--- src/rtl/hyp_share_arbiter_pkg.sv ---
// Shared definitions for the hyperbolic-unit share arbiter: FSM state
// encoding, default sizing constants and an index-width helper.
package ew_pkg;

    localparam int EW_N_REQ  = 2;
    localparam int EW_DATA_W = 16;

    typedef enum logic [1:0] {
        ST_IDLE = 2'd0,
        ST_WAIT = 2'd1,
        ST_RESP = 2'd2
    } arb_state_e;

    // Width of a requester index; never zero so a single requester still
    // gets a legal vector.
    function automatic int idx_w(input int n);
        return (n > 1) ? $clog2(n) : 1;
    endfunction

endpackage

--- src/rtl/hyp_share_arbiter_if.sv ---
// Bus between the share arbiter, its requesters and the shared hyperbolic
// unit. The master modport is the arbiter's view; slave is the environment.
interface hyp_share_arbiter_if
    import ew_pkg::*;
#(
    parameter int N_REQ  = EW_N_REQ,
    parameter int DATA_W = EW_DATA_W
);

    logic [N_REQ-1:0]        req;
    logic [N_REQ*DATA_W-1:0] req_data;
    logic [N_REQ-1:0]        gnt;
    logic [N_REQ-1:0]        rsp_valid;
    logic [DATA_W-1:0]       rsp_data;
    logic                    hyp_start;
    logic [DATA_W-1:0]       hyp_in;
    logic                    hyp_done;
    logic [DATA_W-1:0]       hyp_out;
    logic                    busy;
    logic                    timeout_err;

    modport master (
        input  req, req_data, hyp_done, hyp_out,
        output gnt, rsp_valid, rsp_data, hyp_start, hyp_in, busy, timeout_err
    );

    modport slave (
        output req, req_data, hyp_done, hyp_out,
        input  gnt, rsp_valid, rsp_data, hyp_start, hyp_in, busy, timeout_err
    );

endinterface

--- src/rtl/hyp_share_arbiter_rr_pick.sv ---
// Combinational round-robin selector: first active request found searching
// upward from ptr, wrapping from N_REQ-1 back to 0.
module rr_pick
    import ew_pkg::*;
#(
    parameter  int N_REQ = EW_N_REQ,
    localparam int IDX_W = idx_w(N_REQ)
) (
    input  logic [N_REQ-1:0] req,
    input  logic [IDX_W-1:0] ptr,
    output logic [N_REQ-1:0] win,
    output logic [IDX_W-1:0] index,
    output logic             any
);

    int k;

    // Scan N_REQ positions starting at ptr; the first hit wins.
    always_comb begin
        // NOTE: every output of a combinational block gets a default first so no path leaves it unassigned and infers a latch.
        win   = '0;
        index = '0;
        any   = 1'b0;
        k     = 0;
        for (int off = 0; off < N_REQ; off++) begin
            k = int'(ptr) + off;
            if (k >= N_REQ) begin
                k = k - N_REQ;
            end
            if (!any && req[k]) begin
                any    = 1'b1;
                win[k] = 1'b1;
                index  = IDX_W'(k);
            end
        end
    end

endmodule

--- src/rtl/hyp_share_arbiter.sv ---
// Round-robin arbiter sharing one hyperbolic unit between N_REQ requesters.
// Flow per request: IDLE (grant + start) -> WAIT (hold operand until
// hyp_done) -> RESP (one-cycle result pulse) -> IDLE. All outputs registered.
// Optional watchdog: define HYP_ARB_TIMEOUT_EN to abort a WAIT that sees no
// hyp_done within TIMEOUT_CYCLES cycles (zero result, timeout_err pulse).
module hyp_share_arbiter
    import ew_pkg::*;
#(
    parameter  int N_REQ          = EW_N_REQ,
    parameter  int DATA_W         = EW_DATA_W,
    parameter  int TIMEOUT_CYCLES = 64,
    localparam int IDX_W          = idx_w(N_REQ)
) (
    input  logic                 clk,
    input  logic                 rst,
    hyp_share_arbiter_if.master  arb_bus
);

    if (TIMEOUT_CYCLES < 1) begin : g_cfg_check
        $error("TIMEOUT_CYCLES must be at least 1");
    end

    arb_state_e        r_state,       w_state_nxt;
    logic [IDX_W-1:0]  r_ptr,         w_ptr_nxt;
    logic [IDX_W-1:0]  r_owner,       w_owner_nxt;
    logic [N_REQ-1:0]  r_gnt,         w_gnt_nxt;
    logic [N_REQ-1:0]  r_rsp_valid,   w_rsp_valid_nxt;
    logic [DATA_W-1:0] r_rsp_data,    w_rsp_data_nxt;
    logic              r_hyp_start,   w_hyp_start_nxt;
    logic [DATA_W-1:0] r_hyp_in,      w_hyp_in_nxt;
    logic              r_busy,        w_busy_nxt;

`ifdef HYP_ARB_TIMEOUT_EN
    localparam int WD_W = $clog2(TIMEOUT_CYCLES + 1);
    logic [WD_W-1:0]   r_wdog,        w_wdog_nxt;
    logic              r_timeout_err, w_timeout_err_nxt;
`endif

    logic [N_REQ-1:0]  w_win;
    logic [IDX_W-1:0]  w_win_idx;
    logic              w_any;
    logic [IDX_W-1:0]  w_owner_inc;

    rr_pick #(.N_REQ(N_REQ)) u_rr_pick (
        .req   (arb_bus.req),
        .ptr   (r_ptr),
        .win   (w_win),
        .index (w_win_idx),
        .any   (w_any)
    );

    // Pointer moves to the requester just after the one served.
    assign w_owner_inc = (r_owner == IDX_W'(N_REQ - 1)) ? '0 : r_owner + 1'b1;

    // Next-state and next-output logic; pulses default low, data holds.
    always_comb begin
        w_state_nxt     = r_state;
        w_ptr_nxt       = r_ptr;
        w_owner_nxt     = r_owner;
        w_gnt_nxt       = '0;
        w_rsp_valid_nxt = '0;
        w_rsp_data_nxt  = r_rsp_data;
        w_hyp_start_nxt = 1'b0;
        w_hyp_in_nxt    = r_hyp_in;
`ifdef HYP_ARB_TIMEOUT_EN
        w_wdog_nxt        = r_wdog;
        w_timeout_err_nxt = 1'b0;
`endif
        unique case (r_state)
            ST_IDLE: begin
                if (w_any) begin
                    w_gnt_nxt       = w_win;
                    w_hyp_start_nxt = 1'b1;
                    w_hyp_in_nxt    = arb_bus.req_data[w_win_idx*DATA_W +: DATA_W];
                    w_owner_nxt     = w_win_idx;
                    w_state_nxt     = ST_WAIT;
`ifdef HYP_ARB_TIMEOUT_EN
                    w_wdog_nxt      = '0;
`endif
                end
            end
            ST_WAIT: begin
                // hyp_done wins over a coincident watchdog expiry.
                if (arb_bus.hyp_done) begin
                    w_rsp_data_nxt           = arb_bus.hyp_out;
                    w_rsp_valid_nxt[r_owner] = 1'b1;
                    w_ptr_nxt                = w_owner_inc;
                    w_state_nxt              = ST_RESP;
                end
`ifdef HYP_ARB_TIMEOUT_EN
                else if (r_wdog == WD_W'(TIMEOUT_CYCLES - 1)) begin
                    w_rsp_data_nxt           = '0;
                    w_rsp_valid_nxt[r_owner] = 1'b1;
                    w_timeout_err_nxt        = 1'b1;
                    w_ptr_nxt                = w_owner_inc;
                    w_state_nxt              = ST_RESP;
                end else begin
                    w_wdog_nxt = r_wdog + 1'b1;
                end
`endif
            end
            ST_RESP: begin
                w_state_nxt = ST_IDLE;
            end
            default: begin
                w_state_nxt = ST_IDLE;
            end
        endcase
        w_busy_nxt = (w_state_nxt != ST_IDLE);
    end

    // State and output registers with asynchronous active-high reset.
    always_ff @(posedge clk or posedge rst) begin
        // NOTE: sequential state uses non-blocking assignments so every register samples pre-edge values.
        if (rst) begin
            r_state     <= ST_IDLE;
            r_ptr       <= '0;
            r_owner     <= '0;
            r_gnt       <= '0;
            r_rsp_valid <= '0;
            r_rsp_data  <= '0;
            r_hyp_start <= 1'b0;
            r_hyp_in    <= '0;
            r_busy      <= 1'b0;
`ifdef HYP_ARB_TIMEOUT_EN
            r_wdog        <= '0;
            r_timeout_err <= 1'b0;
`endif
        end else begin
            r_state     <= w_state_nxt;
            r_ptr       <= w_ptr_nxt;
            r_owner     <= w_owner_nxt;
            r_gnt       <= w_gnt_nxt;
            r_rsp_valid <= w_rsp_valid_nxt;
            r_rsp_data  <= w_rsp_data_nxt;
            r_hyp_start <= w_hyp_start_nxt;
            r_hyp_in    <= w_hyp_in_nxt;
            r_busy      <= w_busy_nxt;
`ifdef HYP_ARB_TIMEOUT_EN
            r_wdog        <= w_wdog_nxt;
            r_timeout_err <= w_timeout_err_nxt;
`endif
        end
    end

    assign arb_bus.gnt       = r_gnt;
    assign arb_bus.rsp_valid = r_rsp_valid;
    assign arb_bus.rsp_data  = r_rsp_data;
    assign arb_bus.hyp_start = r_hyp_start;
    assign arb_bus.hyp_in    = r_hyp_in;
    assign arb_bus.busy      = r_busy;
`ifdef HYP_ARB_TIMEOUT_EN
    assign arb_bus.timeout_err = r_timeout_err;
`else
    assign arb_bus.timeout_err = 1'b0;
`endif

endmodule
--- src/flat_wrapper.sv ---
// flat-port wrapper written by rule: the top's interface ports become plain ports
module hyp_share_arbiter_flat import ew_pkg::*;
#(
    parameter  int N_REQ          = EW_N_REQ,
    parameter  int DATA_W         = EW_DATA_W,
    parameter  int TIMEOUT_CYCLES = 64,
    localparam int IDX_W          = idx_w(N_REQ)
)
  (clk, rst, arb_bus_req, arb_bus_req_data, arb_bus_hyp_done, arb_bus_hyp_out, arb_bus_gnt, arb_bus_rsp_valid, arb_bus_rsp_data, arb_bus_hyp_start, arb_bus_hyp_in, arb_bus_busy, arb_bus_timeout_err);
  hyp_share_arbiter_if #(.N_REQ(N_REQ), .DATA_W(DATA_W)) arb_bus_i ();
  input  logic clk;
  input  logic rst;
  input wire logic [$bits(arb_bus_i.req)-1:0] arb_bus_req;
  input wire logic [$bits(arb_bus_i.req_data)-1:0] arb_bus_req_data;
  input wire logic [$bits(arb_bus_i.hyp_done)-1:0] arb_bus_hyp_done;
  input wire logic [$bits(arb_bus_i.hyp_out)-1:0] arb_bus_hyp_out;
  output wire logic [$bits(arb_bus_i.gnt)-1:0] arb_bus_gnt;
  output wire logic [$bits(arb_bus_i.rsp_valid)-1:0] arb_bus_rsp_valid;
  output wire logic [$bits(arb_bus_i.rsp_data)-1:0] arb_bus_rsp_data;
  output wire logic [$bits(arb_bus_i.hyp_start)-1:0] arb_bus_hyp_start;
  output wire logic [$bits(arb_bus_i.hyp_in)-1:0] arb_bus_hyp_in;
  output wire logic [$bits(arb_bus_i.busy)-1:0] arb_bus_busy;
  output wire logic [$bits(arb_bus_i.timeout_err)-1:0] arb_bus_timeout_err;
  assign arb_bus_i.req = arb_bus_req;
  assign arb_bus_i.req_data = arb_bus_req_data;
  assign arb_bus_i.hyp_done = arb_bus_hyp_done;
  assign arb_bus_i.hyp_out = arb_bus_hyp_out;
  assign arb_bus_gnt = arb_bus_i.gnt;
  assign arb_bus_rsp_valid = arb_bus_i.rsp_valid;
  assign arb_bus_rsp_data = arb_bus_i.rsp_data;
  assign arb_bus_hyp_start = arb_bus_i.hyp_start;
  assign arb_bus_hyp_in = arb_bus_i.hyp_in;
  assign arb_bus_busy = arb_bus_i.busy;
  assign arb_bus_timeout_err = arb_bus_i.timeout_err;
  hyp_share_arbiter #(.N_REQ(N_REQ), .DATA_W(DATA_W), .TIMEOUT_CYCLES(TIMEOUT_CYCLES)) u_core (.clk(clk), .rst(rst), .arb_bus(arb_bus_i));
endmodule
--- config.mk ---
export PLATFORM = ihp-sg13g2
export DESIGN_NAME = hyp_share_arbiter_flat
export DESIGN_NICKNAME = d
export VERILOG_FILES = /design/src/rtl/hyp_share_arbiter_pkg.sv /design/src/rtl/hyp_share_arbiter_if.sv /design/src/rtl/hyp_share_arbiter_rr_pick.sv /design/src/rtl/hyp_share_arbiter.sv /design/src/flat_wrapper.sv
export SDC_FILE = /design/constraint.sdc
export NUM_CORES = 1
export LEC_CHECK = 0
export ABC_AREA = 1
export BUFFER_PORTS_ARGS = -buffer_cell sg13g2_buf_1
export CORE_AREA = 20 20 103 106
export CTS_CLUSTER_DIAMETER = 200
export DETAILED_ROUTE_END_ITERATION = 8
export DIE_AREA = 0 0 123 126
export HOLD_SLACK_MARGIN = 0.02
export MAX_ROUTING_LAYER = Metal4
export PLACE_DENSITY = 0.85
export SLEW_MARGIN = 20
export SYNTH_ARGS = -nofsm -noshare
export SYNTH_HDL_FRONTEND = slang
export SYNTH_HIERARCHICAL = 1
export SYNTH_SLANG_ARGS = --single-unit
--- constraint.sdc ---
create_clock -name clk -period 1.6 [get_ports clk]
set_input_delay 0.16 -clock clk [delete_from_list [all_inputs] [get_ports clk]]
set_output_delay 0.16 -clock clk [all_outputs]
set_load 0.005 [all_outputs]
--- ihp-sg13g2_excerpts/config.mk ---
# From ihp-sg13g2/config.mk (excerpt)
# A value set with ?= is a default, which the design's own settings replace.
export DONT_USE_CELLS += \
sg13g2_lgcp_1 \
sg13g2_sighold \
sg13g2_slgcp_1 \
sg13g2_dfrbp_2
export CORE_MARGIN ?= 17.5
export PLACE_DENSITY ?= 0.65
export MIN_ROUTING_LAYER    ?= Metal2
export MAX_ROUTING_LAYER    ?= Metal5
--- ihp-sg13g2_excerpts/tech.lef ---
# From ihp-sg13g2/lef/sg13g2_tech.lef (excerpt)
LAYER Metal1
  TYPE ROUTING ;
  DIRECTION HORIZONTAL ;
  PITCH 0.42 ;
  WIDTH 0.16 ;
END Metal1
LAYER Metal2
  TYPE ROUTING ;
  DIRECTION VERTICAL ;
  PITCH 0.48 ;
  WIDTH 0.20 ;
END Metal2
LAYER Metal3
  TYPE ROUTING ;
  DIRECTION HORIZONTAL ;
  PITCH 0.42 ;
  WIDTH 0.20 ;
END Metal3
LAYER Metal4
  TYPE ROUTING ;
  DIRECTION VERTICAL ;
  PITCH 0.48 ;
  WIDTH 0.20 ;
END Metal4
LAYER Metal5
  TYPE ROUTING ;
  DIRECTION HORIZONTAL ;
  PITCH 0.42 ;
  WIDTH 0.20 ;
END Metal5
# From ihp-sg13g2/lef/sg13g2_stdcell.lef (excerpt)
SITE CoreSite
  CLASS CORE ;
  SIZE 0.48 BY 3.78 ;
END CoreSite
--- ihp-sg13g2_excerpts/setRC.tcl ---
# From ihp-sg13g2/setRC.tcl (excerpt)
# Resistance in kohm and capacitance in pF, per um of wire. Final timing uses extracted values instead.
set_layer_rc -layer Metal2 -resistance 2.53519E-03 -capacitance 1.69121E-04
set_layer_rc -layer Metal3 -resistance 1.54329E-03 -capacitance 1.82832E-04
set_layer_rc -layer Metal4 -resistance 6.31424E-04 -capacitance 1.66454E-04
set_layer_rc -layer Metal5 -resistance 6.84051E-04 -capacitance 8.57431E-05
set_wire_rc -signal -resistance 2.07259E-03 -capacitance 1.73072E-04
set_wire_rc -clock -resistance 2.48603E-03 -capacitance 1.44812E-04
--- ihp-sg13g2_excerpts/cells.lib ---
/* An excerpt, not the whole library; the values are those that the flow read. Cells: for some kinds
   of gate, the type with the most instances after synthesis of the first run. Some cells of the
   worst setup path after layout of the first run are included. Delay tables are given for some arcs
   of that path. Other cells, attributes and tables are omitted. */
/* ihp-sg13g2/lib/sg13g2_stdcell_typ_1p20V_25C.lib */
library (sg13g2_stdcell_typ_1p20V_25C) {
  delay_model : table_lookup;
  capacitive_load_unit (1,pf);
  leakage_power_unit : "1pW";
  time_unit : "1ns";
  voltage_unit : "1V";
  input_threshold_pct_fall : 50;
  input_threshold_pct_rise : 50;
  nom_temperature : 25;
  nom_voltage : 1.2;
  output_threshold_pct_fall : 50;
  output_threshold_pct_rise : 50;
  slew_lower_threshold_pct_fall : 20;
  slew_lower_threshold_pct_rise : 20;
  slew_upper_threshold_pct_fall : 80;
  slew_upper_threshold_pct_rise : 80;
  operating_conditions (sg13g2_stdcell_typ_1p20V_25C) {
    process : 1;
    temperature : 25;
    voltage : 1.2;
  }
  lu_table_template (TIMING_DELAY_7x7ds1) {
    variable_1 : input_net_transition;
    variable_2 : total_output_net_capacitance;
  }
  cell (sg13g2_buf_1) {
    area : 7.2576;
    pin (X) {
      direction : "output";
      function : "A";
      max_capacitance : 0.3;
      timing () {
        related_pin : "A";
        timing_sense : positive_unate;
        timing_type : combinational;
        cell_rise (TIMING_DELAY_7x7ds1) {
          index_1 ("0.0186, 0.0966, 0.174, 0.3294, 0.6408, 1.263, 2.5074");
          index_2 ("0.001, 0.0234, 0.039, 0.0648, 0.108, 0.18, 0.3");
          values ( \
            "0.0497009, 0.115315, 0.158891, 0.230819, 0.350969, 0.551218, 0.884669", \
            "0.0829743, 0.149228, 0.192875, 0.26469, 0.385024, 0.585176, 0.91895", \
            "0.103788, 0.170779, 0.214343, 0.286279, 0.406452, 0.606907, 0.940268", \
            "0.132908, 0.202704, 0.246186, 0.317797, 0.437829, 0.63809, 0.971759", \
            "0.172056, 0.249008, 0.292117, 0.363637, 0.483223, 0.683356, 1.01661", \
            "0.224761, 0.315172, 0.358203, 0.429152, 0.5489, 0.747993, 1.08054", \
            "0.295565, 0.406667, 0.45348, 0.525325, 0.64542, 0.845755, 1.1786" \
          );
        }
      }
    }
    pin (A) {
      direction : "input";
      capacitance : 0.00226339;
    }
  }
  cell (sg13g2_buf_2) {
    area : 9.072;
    cell_leakage_power : 181.545;
    pin (X) {
      direction : "output";
      function : "A";
      max_capacitance : 0.6;
    }
    pin (A) {
      direction : "input";
      capacitance : 0.00261926;
    }
  }
  cell (sg13g2_dfrbpq_1) {
    area : 48.9888;
    cell_leakage_power : 510.516;
    pin (Q) {
      direction : "output";
      function : "IQ";
      max_capacitance : 0.3;
      timing () {
        related_pin : "CLK";
        timing_sense : non_unate;
        timing_type : rising_edge;
        cell_rise (TIMING_DELAY_7x7ds1) {
          index_1 ("0.0186, 0.0966, 0.174, 0.3294, 0.6408, 1.263, 2.5074");
          index_2 ("0.001, 0.0234, 0.039, 0.0648, 0.108, 0.18, 0.3");
          values ( \
            "0.156312, 0.221556, 0.264872, 0.336742, 0.456284, 0.655461, 0.98727", \
            "0.193883, 0.259702, 0.303134, 0.374646, 0.494267, 0.693571, 1.02603", \
            "0.219552, 0.28525, 0.328671, 0.400172, 0.519756, 0.718981, 1.05283", \
            "0.258003, 0.323679, 0.367198, 0.438686, 0.558207, 0.75734, 1.0894", \
            "0.313349, 0.378983, 0.422406, 0.494019, 0.613563, 0.812697, 1.14462", \
            "0.389671, 0.455303, 0.498808, 0.570266, 0.689911, 0.889149, 1.22102", \
            "0.492522, 0.55849, 0.601935, 0.673454, 0.793027, 0.992345, 1.32417" \
          );
        }
      }
    }
    pin (CLK) {
      direction : "input";
      capacitance : 0.00276968;
    }
    pin (D) {
      direction : "input";
      capacitance : 0.00141962;
    }
    pin (RESET_B) {
      direction : "input";
      capacitance : 0.00508666;
    }
    ff (IQ,IQN) {
      clear : "RESET_B'";
      clocked_on : "CLK";
      next_state : "D";
    }
  }
  cell (sg13g2_inv_1) {
    area : 5.4432;
    cell_leakage_power : 63.0032;
    pin (Y) {
      direction : "output";
      function : "!(A)";
      max_capacitance : 0.3;
    }
    pin (A) {
      direction : "input";
      capacitance : 0.00286745;
    }
  }
  cell (sg13g2_nand2_1) {
    area : 7.2576;
    cell_leakage_power : 81.2456;
    pin (Y) {
      direction : "output";
      function : "!(A*B)";
      max_capacitance : 0.3;
      timing () {
        related_pin : "A";
        timing_sense : negative_unate;
        timing_type : combinational;
        cell_rise (TIMING_DELAY_7x7ds1) {
          index_1 ("0.0186, 0.0966, 0.174, 0.3294, 0.6408, 1.263, 2.5074");
          index_2 ("0.001, 0.0234, 0.039, 0.0648, 0.108, 0.18, 0.3");
          values ( \
            "0.022718, 0.0868603, 0.130096, 0.20142, 0.320847, 0.520133, 0.85146", \
            "0.0437056, 0.129513, 0.174291, 0.246105, 0.365471, 0.565524, 0.89649", \
            "0.0541793, 0.163308, 0.213434, 0.287968, 0.407899, 0.606988, 0.938816", \
            "0.0673349, 0.215685, 0.278617, 0.36541, 0.493274, 0.695091, 1.0268", \
            "0.0822709, 0.29173, 0.37664, 0.49014, 0.644312, 0.865312, 1.20561", \
            "0.0964593, 0.388683, 0.511224, 0.665425, 0.871485, 1.1448, 1.53076", \
            "0.10454, 0.507495, 0.681373, 0.905076, 1.19194, 1.56387, 2.05647" \
          );
        }
      }
    }
    pin (A) {
      direction : "input";
      capacitance : 0.00288593;
    }
    pin (B) {
      direction : "input";
      capacitance : 0.00297812;
    }
  }
  cell (sg13g2_nor2b_1) {
    area : 9.072;
    cell_leakage_power : 130.258;
    pin (Y) {
      direction : "output";
      function : "!(A+!B_N)";
      max_capacitance : 0.3;
    }
    pin (A) {
      direction : "input";
      capacitance : 0.00292348;
    }
    pin (B_N) {
      direction : "input";
      capacitance : 0.00226593;
    }
  }
}
* After elaboration in Yosys (flattened, before gate mapping)
Index checks and enable logic that the tools add are counted.
** Word-level totals
- Register bits :: 42
- Input port bits :: 53
- Output and inout port bits :: 39
** Cells by class
- $add $sub $neg :: 4
- $lt $le $gt $ge :: 8
- Equality and inequality tests :: 1
- Shifts and indexed selects :: 1
- Muxes and demuxes :: 30
- Bitwise operators :: 1
- Reductions and logical operators :: 9
** Operator list (count)
- $ge 32x1->1 const B :: 2
- $lt 32x3->1 const B :: 2
- $mux 32 :: 2
- $shiftx 32x6->16 :: 1
- $mux 1 :: 16
- $mux 2 :: 8
- $logic_and 1x1->1 :: 4
- $pmux 2 s2 :: 1
- $reduce_and 2->1 :: 2
- $demux 1 s1 :: 3
- $sub 1x2->3 const B :: 1
- $sub 2x2->3 const B :: 1
- $add 1x1->2 const B :: 1
- $eq 2x1->1 const B :: 1
- $ge 1x2->1 const B :: 1
- $ge 2x2->1 const B :: 1
- $logic_not 2->1 :: 1
- $lt 1x2->1 const B :: 1
- $or 2x2->2 :: 1
- $reduce_bool 2->1 :: 1
- $add 1x1->1 const B :: 1
- $ge 1x1->1 const B :: 1
- $logic_not 1->1 :: 1

* Logic depth before layout (Yosys ltp)
Gate-level depths: netlist of the first run.
- Depth in word-level cells :: 12
- Gate-level depth with buffers :: 10
- Mapped depth without buffers :: 8

* Cells and area by module
Netlist of the first run, hierarchy kept.
** Modules (own cells, without submodules)
- hyp_share_arbiter :: instances 1, cells each 218, area each 3418.3 µm²
- rr_pick :: instances 1, cells each 7, area each 61.7 µm²

* Worst setup path after synthesis of the first run
No wires, ideal clock.
- Kind :: input to register
- Start :: input arb_bus_req[1]
- End :: register u_core.r_hyp_in[7] (netlist: u_core/arb_bus.hyp_in[7])
- Setup time :: 0.117 ns
- Arrival :: 0.694 ns
- Setup slack :: 0.789 ns
- Stages :: 6
- Path through :: nand2b_1 -> inv_4 -> nor3_2 -> buf_8 -> nand2_1 -> nand2_1
** Between the ends
- Word-level cells in the longest chain between the ends :: 8
** RTL lines
- from (decl) :: line flat_wrapper.sv:13 : input wire logic [$bits(arb_bus_i.req)-1:0] arb_bus_req;
- $mux 1 (implied by the code) (3 in a row) :: line hyp_share_arbiter_rr_pick.sv:30 : if (!any && req[k]) begin
- $mux 1 :: line hyp_share_arbiter_rr_pick.sv:30
- $logic_not 1->1 :: line hyp_share_arbiter_rr_pick.sv:30
- $logic_and 1x1->1 :: line hyp_share_arbiter_rr_pick.sv:30
- $mux 1 :: line hyp_share_arbiter_rr_pick.sv:30
- $shiftx 32x6->16 / $reduce_and 2->1 (equally long branches)
- to (signal assigned) :: line hyp_share_arbiter.sv:137 : r_hyp_in <= w_hyp_in_nxt;
- to (decl) :: line hyp_share_arbiter.sv:30 : logic [DATA_W-1:0] r_hyp_in, w_hyp_in_nxt;
Several ways; a longest one is shown, not always the timed one. The select of a mux whose other input is x is not followed.
A chain may end at the register's enable or synchronous reset.

* Worst setup path after layout of the first run
- Start :: register u_core.r_ptr
- End :: register u_core.r_hyp_in[1] (netlist: u_core/arb_bus.hyp_in[1])
** Between the ends
- Word-level cells in the longest chain between the ends :: 10
** RTL lines
- from (decl) :: line hyp_share_arbiter.sv:24 : logic [IDX_W-1:0] r_ptr, w_ptr_nxt;
- from (signal assigned) :: line hyp_share_arbiter.sv:131 : r_ptr <= w_ptr_nxt;
- $sub 1x2->3 / $ge 1x2->1 (equally long branches) :: line hyp_share_arbiter_rr_pick.sv:28, hyp_share_arbiter_rr_pick.sv:27
- $mux 32 :: line hyp_share_arbiter_rr_pick.sv:27 : if (k >= N_REQ) begin
- $mux 1 (implied by the code) (3 in a row) :: line hyp_share_arbiter_rr_pick.sv:30
- $mux 1 :: line hyp_share_arbiter_rr_pick.sv:30
- $logic_not 1->1 :: line hyp_share_arbiter_rr_pick.sv:30
- $logic_and 1x1->1 :: line hyp_share_arbiter_rr_pick.sv:30
- $mux 1 * :: line hyp_share_arbiter_rr_pick.sv:30
- net u_core.w_win_idx :: line hyp_share_arbiter.sv:40 : logic [IDX_W-1:0] w_win_idx;
- $shiftx 32x6->16 * :: line hyp_share_arbiter.sv:74 : w_hyp_in_nxt = arb_bus.req_data[w_win_idx*DATA_W +: DATA_W];
The timed path passes the listed nets; every way through them passes the cells marked *. The select of a mux whose other input is x is not followed.

* Use of the excerpt's cells after synthesis of the first run
** Instances and area
- nand2_1 :: count 149, total area 1081.4 µm²
- dfrbpq_1 :: count 42, total area 2057.5 µm²
- buf_2 :: count 5, total area 45.4 µm²
- nor2b_1 :: count 3, total area 27.2 µm²
- inv_1 :: count 3, total area 16.3 µm²
- buf_1 :: count 2, total area 14.5 µm²
- other types (13) :: count 21, total area 237.7 µm²
- all cells :: count 225, total area 3480.0 µm²

* Cell delays on the worst setup path of the routed design of the first run
With extracted wires. A load is pins plus wire; the timer also models wire resistance, so a delay can differ from the table's value at that load.
** Start of the path
- Kind :: register to register
- Launch clock arrival :: 0.2202 ns
** Arc by arc
- dfrbpq_1 :: timing arc CLK->Q, edge in and out rise->rise, wire delay to the input 0.0000 ns, slew at the input 0.0401 ns, load capacitance 0.0128 pF, arc delay 0.2009 ns
- nand2_1 :: timing arc A->Y, edge in and out rise->fall, wire delay to the input 0.0001 ns, slew at the input 0.0606 ns, load capacitance 0.0034 pF, arc delay 0.0538 ns
- nand2_1 :: timing arc B->Y, edge in and out fall->rise, wire delay to the input 0.0000 ns, slew at the input 0.0389 ns, load capacitance 0.0135 pF, arc delay 0.0714 ns
- buf_1 :: timing arc A->X, edge in and out rise->rise, wire delay to the input 0.0001 ns, slew at the input 0.0687 ns, load capacitance 0.0261 pF, arc delay 0.1444 ns
- buf_1 :: timing arc A->X, edge in and out rise->rise, wire delay to the input 0.0001 ns, slew at the input 0.1124 ns, load capacitance 0.0380 pF, arc delay 0.1940 ns
- nand2_1 :: timing arc A->Y, edge in and out rise->fall, wire delay to the input 0.0005 ns, slew at the input 0.1602 ns, load capacitance 0.0032 pF, arc delay 0.0764 ns
- nand2_1 :: timing arc B->Y, edge in and out fall->rise, wire delay to the input 0.0000 ns, slew at the input 0.0548 ns, load capacitance 0.0047 pF, arc delay 0.0502 ns
- nand2_1 :: timing arc A->Y, edge in and out rise->fall, wire delay to the input 0.0000 ns, slew at the input 0.0384 ns, load capacitance 0.0060 pF, arc delay 0.0581 ns
- nand2_1 :: timing arc A->Y, edge in and out fall->rise, wire delay to the input 0.0001 ns, slew at the input 0.0595 ns, load capacitance 0.0019 pF, arc delay 0.0367 ns
** At the end point
- Arrival :: 1.1070 ns
- Required time :: 1.7109 ns
- Setup slack :: 0.6039 ns

==> results.yml, run 1 <==
floorplanning:
  die_area_um2: 15500
  start_util_pct: 50.7
  row_count: 22
  num_tap_cells: 0
  die_h_um: 126
  ios: 92
  die_w_um: 123
  fp.coreArea_um2: 6870
layout:
  post-route-cell-area_um2: 4330
  fillers: 380
  final_nets: 389
  drive_above_1_share_pct: 5.00
  area_growth_pct: 24.4
  antennaDiodeCount: 0
synthesis:
  synthXorXnorAreaFrac_pct: 0
  ys_seq_area_share_pct: 59.1
  synth_top_cell_area_share_pct: 59.1
  synth_area_leaders: "dfrbpq_1 (59%), nand2_1 (31%), buf_8 (1.4%)"
  yosysMostFrequentCell: "nand2_1"
  synth_nets: 278
  syn-instance-count: 225
  syn_area_per_cell_um2: 15.5
  yosysTopAreaCell: "dfrbpq_1"
  yosys.area_share.simple_pct: 34.9
  synthTopCellsByCount: "nand2_1 (149), dfrbpq_1 (42), buf_2 (5)"
  netlist_area_um2: 3480
  ys_ff_latch: 42
  yosysWarnings: 5
  muxShareOfSynthArea_pct: 0
  synth_comb_area_leader: "simple AND/OR/NAND/NOR gates"
  synth_cell_types: 19
  ys.flop_type: "dfrbpq_1"
  synth-compound-area-share_pct: 0.521
timing:
  tns_ns: 0
  timing.hold.ws_ns: 0.0897
  hold_viol: 0
  rsz0062_at_grt: "no"
  finalCritPeriodShare_pct: 62.3
  setup_viol: 0
  max_slew_margin_pct: 90.5
  skew_ns: 0.00947
  min_period_ns: 0.996
  drv_fanout: 0
  worst_pin_slew_ns: 0.237
  max_freq_mhz: 1000
  slew_viol_final: 0
grt:
  grt_max_degree: 9
  grt-ovfl-total: 0
  grt_pass1_vias: 1712
  track_usage_pct: 9.36
  grt_pass1_wl_mm: 11.2
  antenna_found_initial: 0
placed_design:
  gp_congestion: 0.687
  port_buffers: 90
  hpwl_mm: 6.07
  placed_area_um2: 4170
drt:
  drt_pass1_iterations: 4
  ant_nets: 0
  vias: 1617
  wl_mm: 7.32
  routedWlPerCell_um: 21.5
  drc: 0
  drtIter0Drc: 62
  vias_per_cell: 4.76
cts:
  holdBufCountCts: 0
  clockBufferDepth: 2
  cts_num_sinks: 42
  cts_setup_buffers: 0
  clk_latency_ns: 0.23
  cts_max_level: 3
  clkTransAtPathRegs_ns: 0.04
  tritoncts: "built"
  cts_resized: 0
  cts_inserted_buffers: 9
  cts_root_buf: "buf_4"
min_path:
  hp-class: "in -> reg"
setup_path:
  slowest_delay_ns: 0.20
  path_delay_family: "simple AND/OR/NAND/NOR gates"
  crit_path_end_kind: "register"
  required_ns: 1.71
  cp_slowest_cell: "dfrbpq_1"
  crit_buf_inv: 2
  path_max_fanout: 8
  path_class: "reg -> reg"
  startpoint_type: "register"
  worstPathCellList: "nand2_1 > nand2_1 > buf_1 > buf_1 > nand2_1 > nand2_1 > nand2_1 > nand2_1"
  crit_arrival_ns: 1.11
  cp_common_cell: "nand2_1"
power:
  total_power_w: 0.00335
  p_per_area_nw_per_um2: 774
  ir_drop_mv: 5.76
  p_leak_nw: 175
flow_run:
  drv_cap: 0
outcome:
  status: "finished, final reports clean"
[worst min-delay path, cell delays in order]
cell and delay [ns]:
buf_1 0.05, nand2_1 0.04, nand2_1 0.04
[cell type report]
class / count / area (µm²) / area share (%)
clock buffer: 9 / 131 / 3.02
timing repair buffer: 111 / 822 / 19.0
multi-input combinational: 165 / 1230 / 28.5
sequential: 42 / 2060 / 47.5
tie: 1 / 7.26 / 0.168
inverter: 6 / 45.4 / 1.05
clock inverter: 6 / 32.7 / 0.754
[final timing paths]
check | end | depth (start not counted) | slack (ns) | from
max in group asynchronous | u_core/r_ptr$_DFFE_PP0P_ | 4 | 0.94 | rst
setup / recovery | u_core/arb_bus.hyp_in[1]$_DFFE_PP0P_ | 8 | 0.60 | u_core/r_ptr$_DFFE_PP0P_
hold / removal | u_core/arb_bus.rsp_data[5]$_DFFE_PP0P_ | 3 | 0.09 | arb_bus_hyp_out[5]
hold reg to reg | u_core/arb_bus.rsp_valid[0]$_DFF_PP0_ | 1 | 0.27 | u_core/r_owner$_DFFE_PP0P_
min in group asynchronous | u_core/arb_bus.rsp_data[4]$_DFFE_PP0P_ | 2 | 0.27 | rst
setup reg to reg | u_core/arb_bus.hyp_in[1]$_DFFE_PP0P_ | 8 | 0.60 | u_core/r_ptr$_DFFE_PP0P_
[registers in the layout, indices dropped and copies added (netlist names)]
name,count
u_core/arb_bus.busy,1
u_core/arb_bus.gnt,2
u_core/arb_bus.hyp_in,16
u_core/arb_bus.hyp_start,1
u_core/arb_bus.rsp_data,16
u_core/arb_bus.rsp_valid,2
u_core/r_owner,1
u_core/r_ptr,1
u_core/r_state,2
[through the flow]
stage	util, %	setup WS, ns	std cells
after floorplan	-	0.500	225
after global placement	60.7	0.555	325
after detailed placement	60.7	0.508	325
after CTS	63.1	0.581	340
after global routing	63.1	0.444	340
final	63.1	0.604	340
[placed cells by master (no fill, tap or decap), drive strengths merged]
master and instances:
nand2 151, buf 120, dfrbpq 42, inv 12, nor2 4, nor2b 3
nand3 2, a21oi 2, nor3 1, and2 1, tielo 1, nand2b 1
[kinds of logic (layout without fill, tap and decap cells)]
kind of cell | after synthesis | in the layout
AND/OR/NAND/NOR | 163 | 163
flip-flops | 42 | 42
buffers and inverters | 17 | 132
AO/OA/AOI/OAI | 2 | 2
other | 1 | 1
[power breakdown]
group          internal [W]  switching, W
registers           0.00202      0.000135
logic              0.000329      0.000412
clock network      0.000218      0.000234
total               0.00257      0.000782
[routing by layer]
metal | routed length, µm | vias up | global-route usage [%]
Metal1 | - | 932 | -
Metal3 | 3120 | 4 | 9.85
Metal4 | 21 | 0 | 0
Metal5 | 0 | - | -
Metal2 | 4180 | 681 | 18.0
Power figures use the tool's default switching activity.
==> run 2, diff against run 1 <==
--- a/config.mk
+++ b/config.mk
@@ -7,13 +7,13 @@
 export LEC_CHECK = 0
 export ABC_AREA = 1
 export BUFFER_PORTS_ARGS = -buffer_cell sg13g2_buf_1
-export CORE_AREA = 20 20 103 106
+export CORE_AREA = 20 20 107 110
 export CTS_CLUSTER_DIAMETER = 200
 export DETAILED_ROUTE_END_ITERATION = 8
-export DIE_AREA = 0 0 123 126
+export DIE_AREA = 0 0 127 130
 export HOLD_SLACK_MARGIN = 0.02
 export MAX_ROUTING_LAYER = Metal4
-export PLACE_DENSITY = 0.85
+export PLACE_DENSITY = 0.79
 export SLEW_MARGIN = 20
 export SYNTH_ARGS = -nofsm -noshare
 export SYNTH_HDL_FRONTEND = slang
==> constraint.sdc (replaced) <==
create_clock -name clk -period 1 [get_ports clk]
set_input_delay 0.1 -clock clk [delete_from_list [all_inputs] [get_ports clk]]
set_output_delay 0.1 -clock clk [all_outputs]
set_load 0.005 [all_outputs]
==> run 2 against run 1 <==
- register-to-register slack worse by 0.49 ns
- critical path type unchanged
- clock power up 61%
- cell count up 3.2%
- via count up 4.9%
- wire length up 4.4%
- sequential share of layout area down 2.0 points
- die area up 6.5%
- core utilization down 2.9 points
==> results.yml, run 2 (synthesized netlist as in run 1, its figures left out) <==
outcome:
  status: "finished, final reports clean"
cts:
  cts_root_buf: "buf_4"
  tritoncts: "built"
  clk_latency_ns: 0.23
  clkTransAtPathRegs_ns: 0.04
  cts_num_sinks: 42
  cts_max_level: 3
  clockBufferDepth: 2
  cts_inserted_buffers: 9
setup_path:
  reg2reg_from: "u_core/r_ptr$_DFFE_PP0P_"
  critPathLaunch: "u_core/r_ptr$_DFFE_PP0P_"
  crit_buf_inv: 2
  path_class: "reg -> reg"
  slowest_delay_ns: 0.19
  cp_slowest_cell: "dfrbpq_1"
  crit_path_end_kind: "register"
  worstPathCellList: "nand2_1 > nand2_1 > buf_8 > buf_2 > nand2_1 > nand2_1 > nand2_1 > nand2_1"
  crit_arrival_ns: 1.00
  r2r_cells: 8
  path_max_fanout: 7
  path_delay_family: "simple AND/OR/NAND/NOR gates"
  cp_num_cells: 8
  required_ns: 1.11
  startpoint_type: "register"
  cp_common_cell: "nand2_1"
placed_design:
  dp_slack_ns: 0.0708
  port_buffers: 90
  hpwl_mm: 6.00
  gp_congestion: 0.675
  placed_area_um2: 4190
timing:
  max_freq_mhz: 1130
  finalCritPeriodShare_pct: 88.5
  tns_ns: 0
  slew_viol_final: 0
  setup_ws_ns: 0.115
  max_slew_margin_pct: 90.7
  setup_viol: 0
  hold_viol: 0
  worst_pin_slew_ns: 0.234
  min_period_ns: 0.885
  rsz0062_at_grt: "no"
  drv_fanout: 0
  skew_ns: 0.00402
drt:
  drtIter0Drc: 109
  drt_pass1_iterations: 4
  dr_wl_metal4_um: 69
  wl_metal2_mm: 4.28
  drc: 0
  wl_metal3_mm: 3.29
  vias_per_cell: 4.83
  routedWlPerCell_um: 21.8
  wl_mm: 7.64
  vias: 1696
  ant_nets: 0
power:
  comb_power_share_pct: 23.0
  p_seq_share_pct: 63.6
  switching_share_pct: 23.3
  ir_drop_mv: 17.4
  total_power_w: 0.00542
  p_int_w: 0.00416
  p_per_area_nw_per_um2: 1200
  switchingPower_w: 0.00127
  clockPowerShare_pct: 13.4
  p_leak_nw: 208
layout:
  post-route-cell-area_um2: 4520
  drive_above_1_share_pct: 7.41
  area_growth_pct: 29.9
  final_cell_mix: "nand2_1 (149), buf_1 (103), dfrbpq_1 (42), dlygate4sd3_1 (10), buf_4 (9)"
  final_nets: 400
  antennaDiodeCount: 0
  fillers: 425
  layout_commonest_cell: "nand2_1"
  final_util_pct: 60.2
grt:
  grt_pass1_vias: 1726
  track_usage_pct: 8.67
  antenna_found_initial: 0
  grt_max_degree: 9
  grt-ovfl-total: 0
  grt.busiest_layer: "Metal2"
  grt_pass1_wl_mm: 11.2
  use_metal4_pct: 0
  use_metal3_pct: 9.79
  metal2_usage_pct: 15.9
floorplanning:
  ios: 92
  row_count: 23
  num_tap_cells: 0
  die_w_um: 127
  fp.coreArea_um2: 7510
  die_h_um: 130
  die_area_um2: 16500
  start_util_pct: 46.3
flow_run:
  drv_cap: 0
min_path:
  hp-class: "in -> reg"
  hp-start: "arb_bus_hyp_out[6]"
  whs_path_depth: 3
## run 2: timing repair
action	4_1_cts	5_1_grt
resized for setup	0	1
hold endpoints to repair	2	8
hold buffers	2	8
setup buffers	0	0
setup endpoints to repair	0	4
## run 2: path summary, 6_finish.rpt
check,to,slack (ns)
worst max-delay path,u_core/arb_bus.hyp_in[1]$_DFFE_PP0P_,0.11
worst min-delay path,u_core/arb_bus.rsp_data[6]$_DFFE_PP0P_,0.03
worst max register to register,u_core/arb_bus.hyp_in[1]$_DFFE_PP0P_,0.11
worst min register to register,u_core/arb_bus.rsp_valid[0]$_DFF_PP0_,0.28
max in group asynchronous,u_core/arb_bus.hyp_in[11]$_DFFE_PP0P_,0.56
min in group asynchronous,u_core/arb_bus.hyp_in[4]$_DFFE_PP0P_,0.08
## run 2: area by class of cell
type	instances	area [µm²]	share of cell area [%]
Sequential cell	42	2060	45.5
Multi-Input combinational cell	165	1230	27.3
Timing Repair Buffer	122	1010	22.3
Clock buffer	9	131	2.89
Inverter	6	50.8	1.12
Clock inverter	6	32.7	0.723
Tie cell	1	7.26	0.161
## run 2: through the flow
step	cells	hold WS (ns)
2_1_floorplan	225	0.197
3_3_place_gp	326	0.258
3_5_place_dp	326	0.259
4_1_cts	343	0.0208
5_1_grt	351	0.0190
6_report	351	0.0313
## run 2: tightest hold or removal path, delay by kind of cell
| kind | cells | cell delay (ns) |
|---|---|---|
| buf+inv | 1 | 0.05 |
| simple gates | 2 | 0.07 |
## run 2: power by group through the flow
stage	Combinational, W	Sequential, W	Clock (W)
6_report	0.00125	0.00345	0.000727
5_1_grt	0.00142	0.00351	0.000807
4_1_cts	0.00126	0.00346	0.000735
3_5_place_dp	0.00126	0.00347	0
3_3_place_gp	0.00122	0.00347	0
2_1_floorplan	0.000652	0.00347	0
## run 2: per-layer routing
metal | up-vias | part of all wire, %
Metal1 | 956 | -
Metal4 | 0 | 0.90
Metal2 | 726 | 56
Metal3 | 14 | 43
Metal5 | - | 0
==> run 3, diff against run 2 <==
--- a/config.mk
+++ b/config.mk
@@ -13,7 +13,7 @@
 export DIE_AREA = 0 0 127 130
 export HOLD_SLACK_MARGIN = 0.02
 export MAX_ROUTING_LAYER = Metal4
-export PLACE_DENSITY = 0.79
+export PLACE_DENSITY_LB_ADDON = 0.08
 export SLEW_MARGIN = 20
 export SYNTH_ARGS = -nofsm -noshare
 export SYNTH_HDL_FRONTEND = slang
==> run 3 against run 2 <==
- sequential power is essentially flat
- design area decreased by 0.96%
- sequential cell count unchanged
- sequential share of layout area rose by 0.44 points
- global-route usage increased by 0.18 points
- wire length fell by 2.8%
- largest power group unchanged
==> results.yml, run 3 (synthesized netlist as in run 1, its figures left out) <==
cts:
  clkTransAtPathRegs_ns: 0.04
  clk_latency_ns: 0.22
  cts_max_level: 3
  cts_root_buf: "buf_4"
  tritoncts: "built"
  cts_inserted_buffers: 9
  clockBufferDepth: 2
  cts_num_sinks: 42
grt:
  antenna_found_initial: 0
  grt_max_degree: 9
  grt_pass1_vias: 1825
  track_usage_pct: 8.85
  grt_pass1_wl_mm: 11.6
  grt-ovfl-total: 0
drt:
  drc: 0
  wl_metal3_mm: 3.36
  drt_pass1_iterations: 4
  vias: 1670
  drtIter0Drc: 91
  routedWlPerCell_um: 21.4
  top_layer: "Metal4"
  vias_per_cell: 4.81
  dr_wl_metal4_um: 112
  wl_mm: 7.42
  ant_nets: 0
  wl_metal2_mm: 3.95
timing:
  skew_ns: 0.00325
  worst_pin_slew_ns: 0.251
  setup_viol: 0
  tns_ns: 0
  drv_fanout: 0
  rsz0062_at_grt: "no"
  slew_viol_final: 0
  hold_viol: 0
  finalCritPeriodShare_pct: 88.1
  max_freq_mhz: 1130
  min_period_ns: 0.881
  max_slew_margin_pct: 90.0
layout:
  antennaDiodeCount: 0
  final_nets: 396
  seqCellArea_um2: 2060
  final_cell_mix: "nand2_1 (148), buf_1 (103), dfrbpq_1 (42), buf_4 (11), inv_1 (8)"
  fillers: 443
  area_growth_pct: 28.6
  layout_commonest_cell: "nand2_1"
  multi_input_area_um2: 1240
  final_util_pct: 59.6
  post-route-cell-area_um2: 4480
  drive_above_1_share_pct: 8.07
  instances_no_fill: 347
setup_path:
  startpoint_type: "register"
  crit_buf_inv: 2
  worstReg2RegEnd: "u_core/arb_bus.hyp_in[9]$_DFFE_PP0P_"
  reg2reg_from: "u_core/r_ptr$_DFFE_PP0P_"
  path_delay_family: "simple AND/OR/NAND/NOR gates"
  worstPathCellList: "nand2_1 > nand2_2 > buf_1 > buf_8 > nand2_1 > nand2_1 > nand2_1 > nand2_1"
  rrSetupSlack_ns: 0.12
  cp_slowest_cell: "dfrbpq_1"
  crit_path_end_kind: "register"
  required_ns: 1.11
  r2r_cells: 8
  slowest_delay_ns: 0.22
  path_class: "reg -> reg"
  cp_common_cell: "nand2_1"
  crit_arrival_ns: 0.99
  path_max_fanout: 8
power:
  comb_power_share_pct: 23.3
  p_per_area_nw_per_um2: 1220
  ir_drop_mv: 17.5
  switching_share_pct: 23.3
  p_seq_share_pct: 63.4
  p_leak_nw: 207
  clockPowerShare_pct: 13.3
  p_int_w: 0.00417
  switchingPower_w: 0.00127
floorplanning:
  die_h_um: 130
  row_count: 23
  ios: 92
  die_w_um: 127
  start_util_pct: 46.3
  fp.coreArea_um2: 7510
  die_area_um2: 16500
  num_tap_cells: 0
min_path:
  hp-class: "in -> reg"
  whs_path_depth: 3
  hp-start: "arb_bus_hyp_out[7]"
  hold-path-endpoint: "u_core/arb_bus.rsp_data[7]$_DFFE_PP0P_"
placed_design:
  hpwl_mm: 6.05
  dp.cells: 327
  gp_congestion: 0.690
  placed_area_um2: 4220
  port_buffers: 90
outcome:
  status: "finished, final reports clean"
flow_run:
  drv_cap: 0
run 3: worst max path at each step:
| stage | start | endpoint | slack (ns) | depth (start not counted) |
|---|---|---|---|---|
| after global placement | arb_bus_req[1] | u_core/arb_bus.hyp_in[11]$_DFFE_PP0P_ | 0.08 | 9 |
| after CTS | u_core/r_ptr$_DFFE_PP0P_ | u_core/arb_bus.hyp_in[11]$_DFFE_PP0P_ | 0.04 | 8 |
| after global routing | u_core/r_ptr$_DFFE_PP0P_ | u_core/arb_bus.hyp_in[15]$_DFFE_PP0P_ | 0.01 | 8 |
| final | u_core/r_ptr$_DFFE_PP0P_ | u_core/arb_bus.hyp_in[9]$_DFFE_PP0P_ | 0.12 | 8 |
| after detailed placement | arb_bus_req[1] | u_core/arb_bus.hyp_in[5]$_DFFE_PP0P_ | 0.05 | 7 |
| after floorplan | u_core/r_ptr$_DFFE_PP0P_ | u_core/arb_bus.hyp_in[8]$_DFFE_PP0P_ | 0.20 | 9 |
run 3: power groups by stage:
stage          sequential [W]  clock, W  combinational, W
5_1_grt               0.00349  0.000808           0.00147
3_5_place_dp          0.00347         0           0.00130
4_1_cts               0.00345  0.000745           0.00130
2_1_floorplan         0.00347         0          0.000652
3_3_place_gp          0.00348         0           0.00127
6_report              0.00345  0.000725           0.00127
run 3: metrics by stage:
stage / power [W] / worst slack (ns) / hold slack (ns)
global placement: 0.00475 / 0.0813 / 0.258
detailed placement: 0.00477 / 0.0514 / 0.260
floorplan: 0.00412 / 0.201 / 0.197
CTS: 0.00550 / 0.0424 / 0.0213
global route: 0.00577 / 0.0113 / 0.0225
finish: 0.00544 / 0.119 / 0.0352
run 3: layer usage:
metal   vias up  global-route usage [%]
Metal1      948                       -
Metal4        0                       0
Metal5        -                       -
Metal3       15                    10.2
Metal2      707                    15.9
run 3: repair_timing:
action	4_1_cts	5_1_grt
hold buffers	0	5
resized for setup	0	2
endpoints found under the hold margin	0	5
endpoints found under the setup margin	0	12
setup buffers	0	0
run 3: final cells by class:
cell class | count | area share (%)
Sequential cell | 42 | 46.0
Multi-Input combinational cell | 165 | 27.6
Timing Repair Buffer | 118 | 21.4
Clock buffer | 9 | 2.92
Inverter | 6 | 1.13
Clock inverter | 6 | 0.730
Tie cell | 1 | 0.162
run 3: worst reg2reg max path, delay by kind of cell (launching register included):
kind / cells / stage delay (ns)
flip-flops: 1 / 0.22
AND/OR/NAND/NOR: 6 / 0.34
buffers and inverters: 2 / 0.22
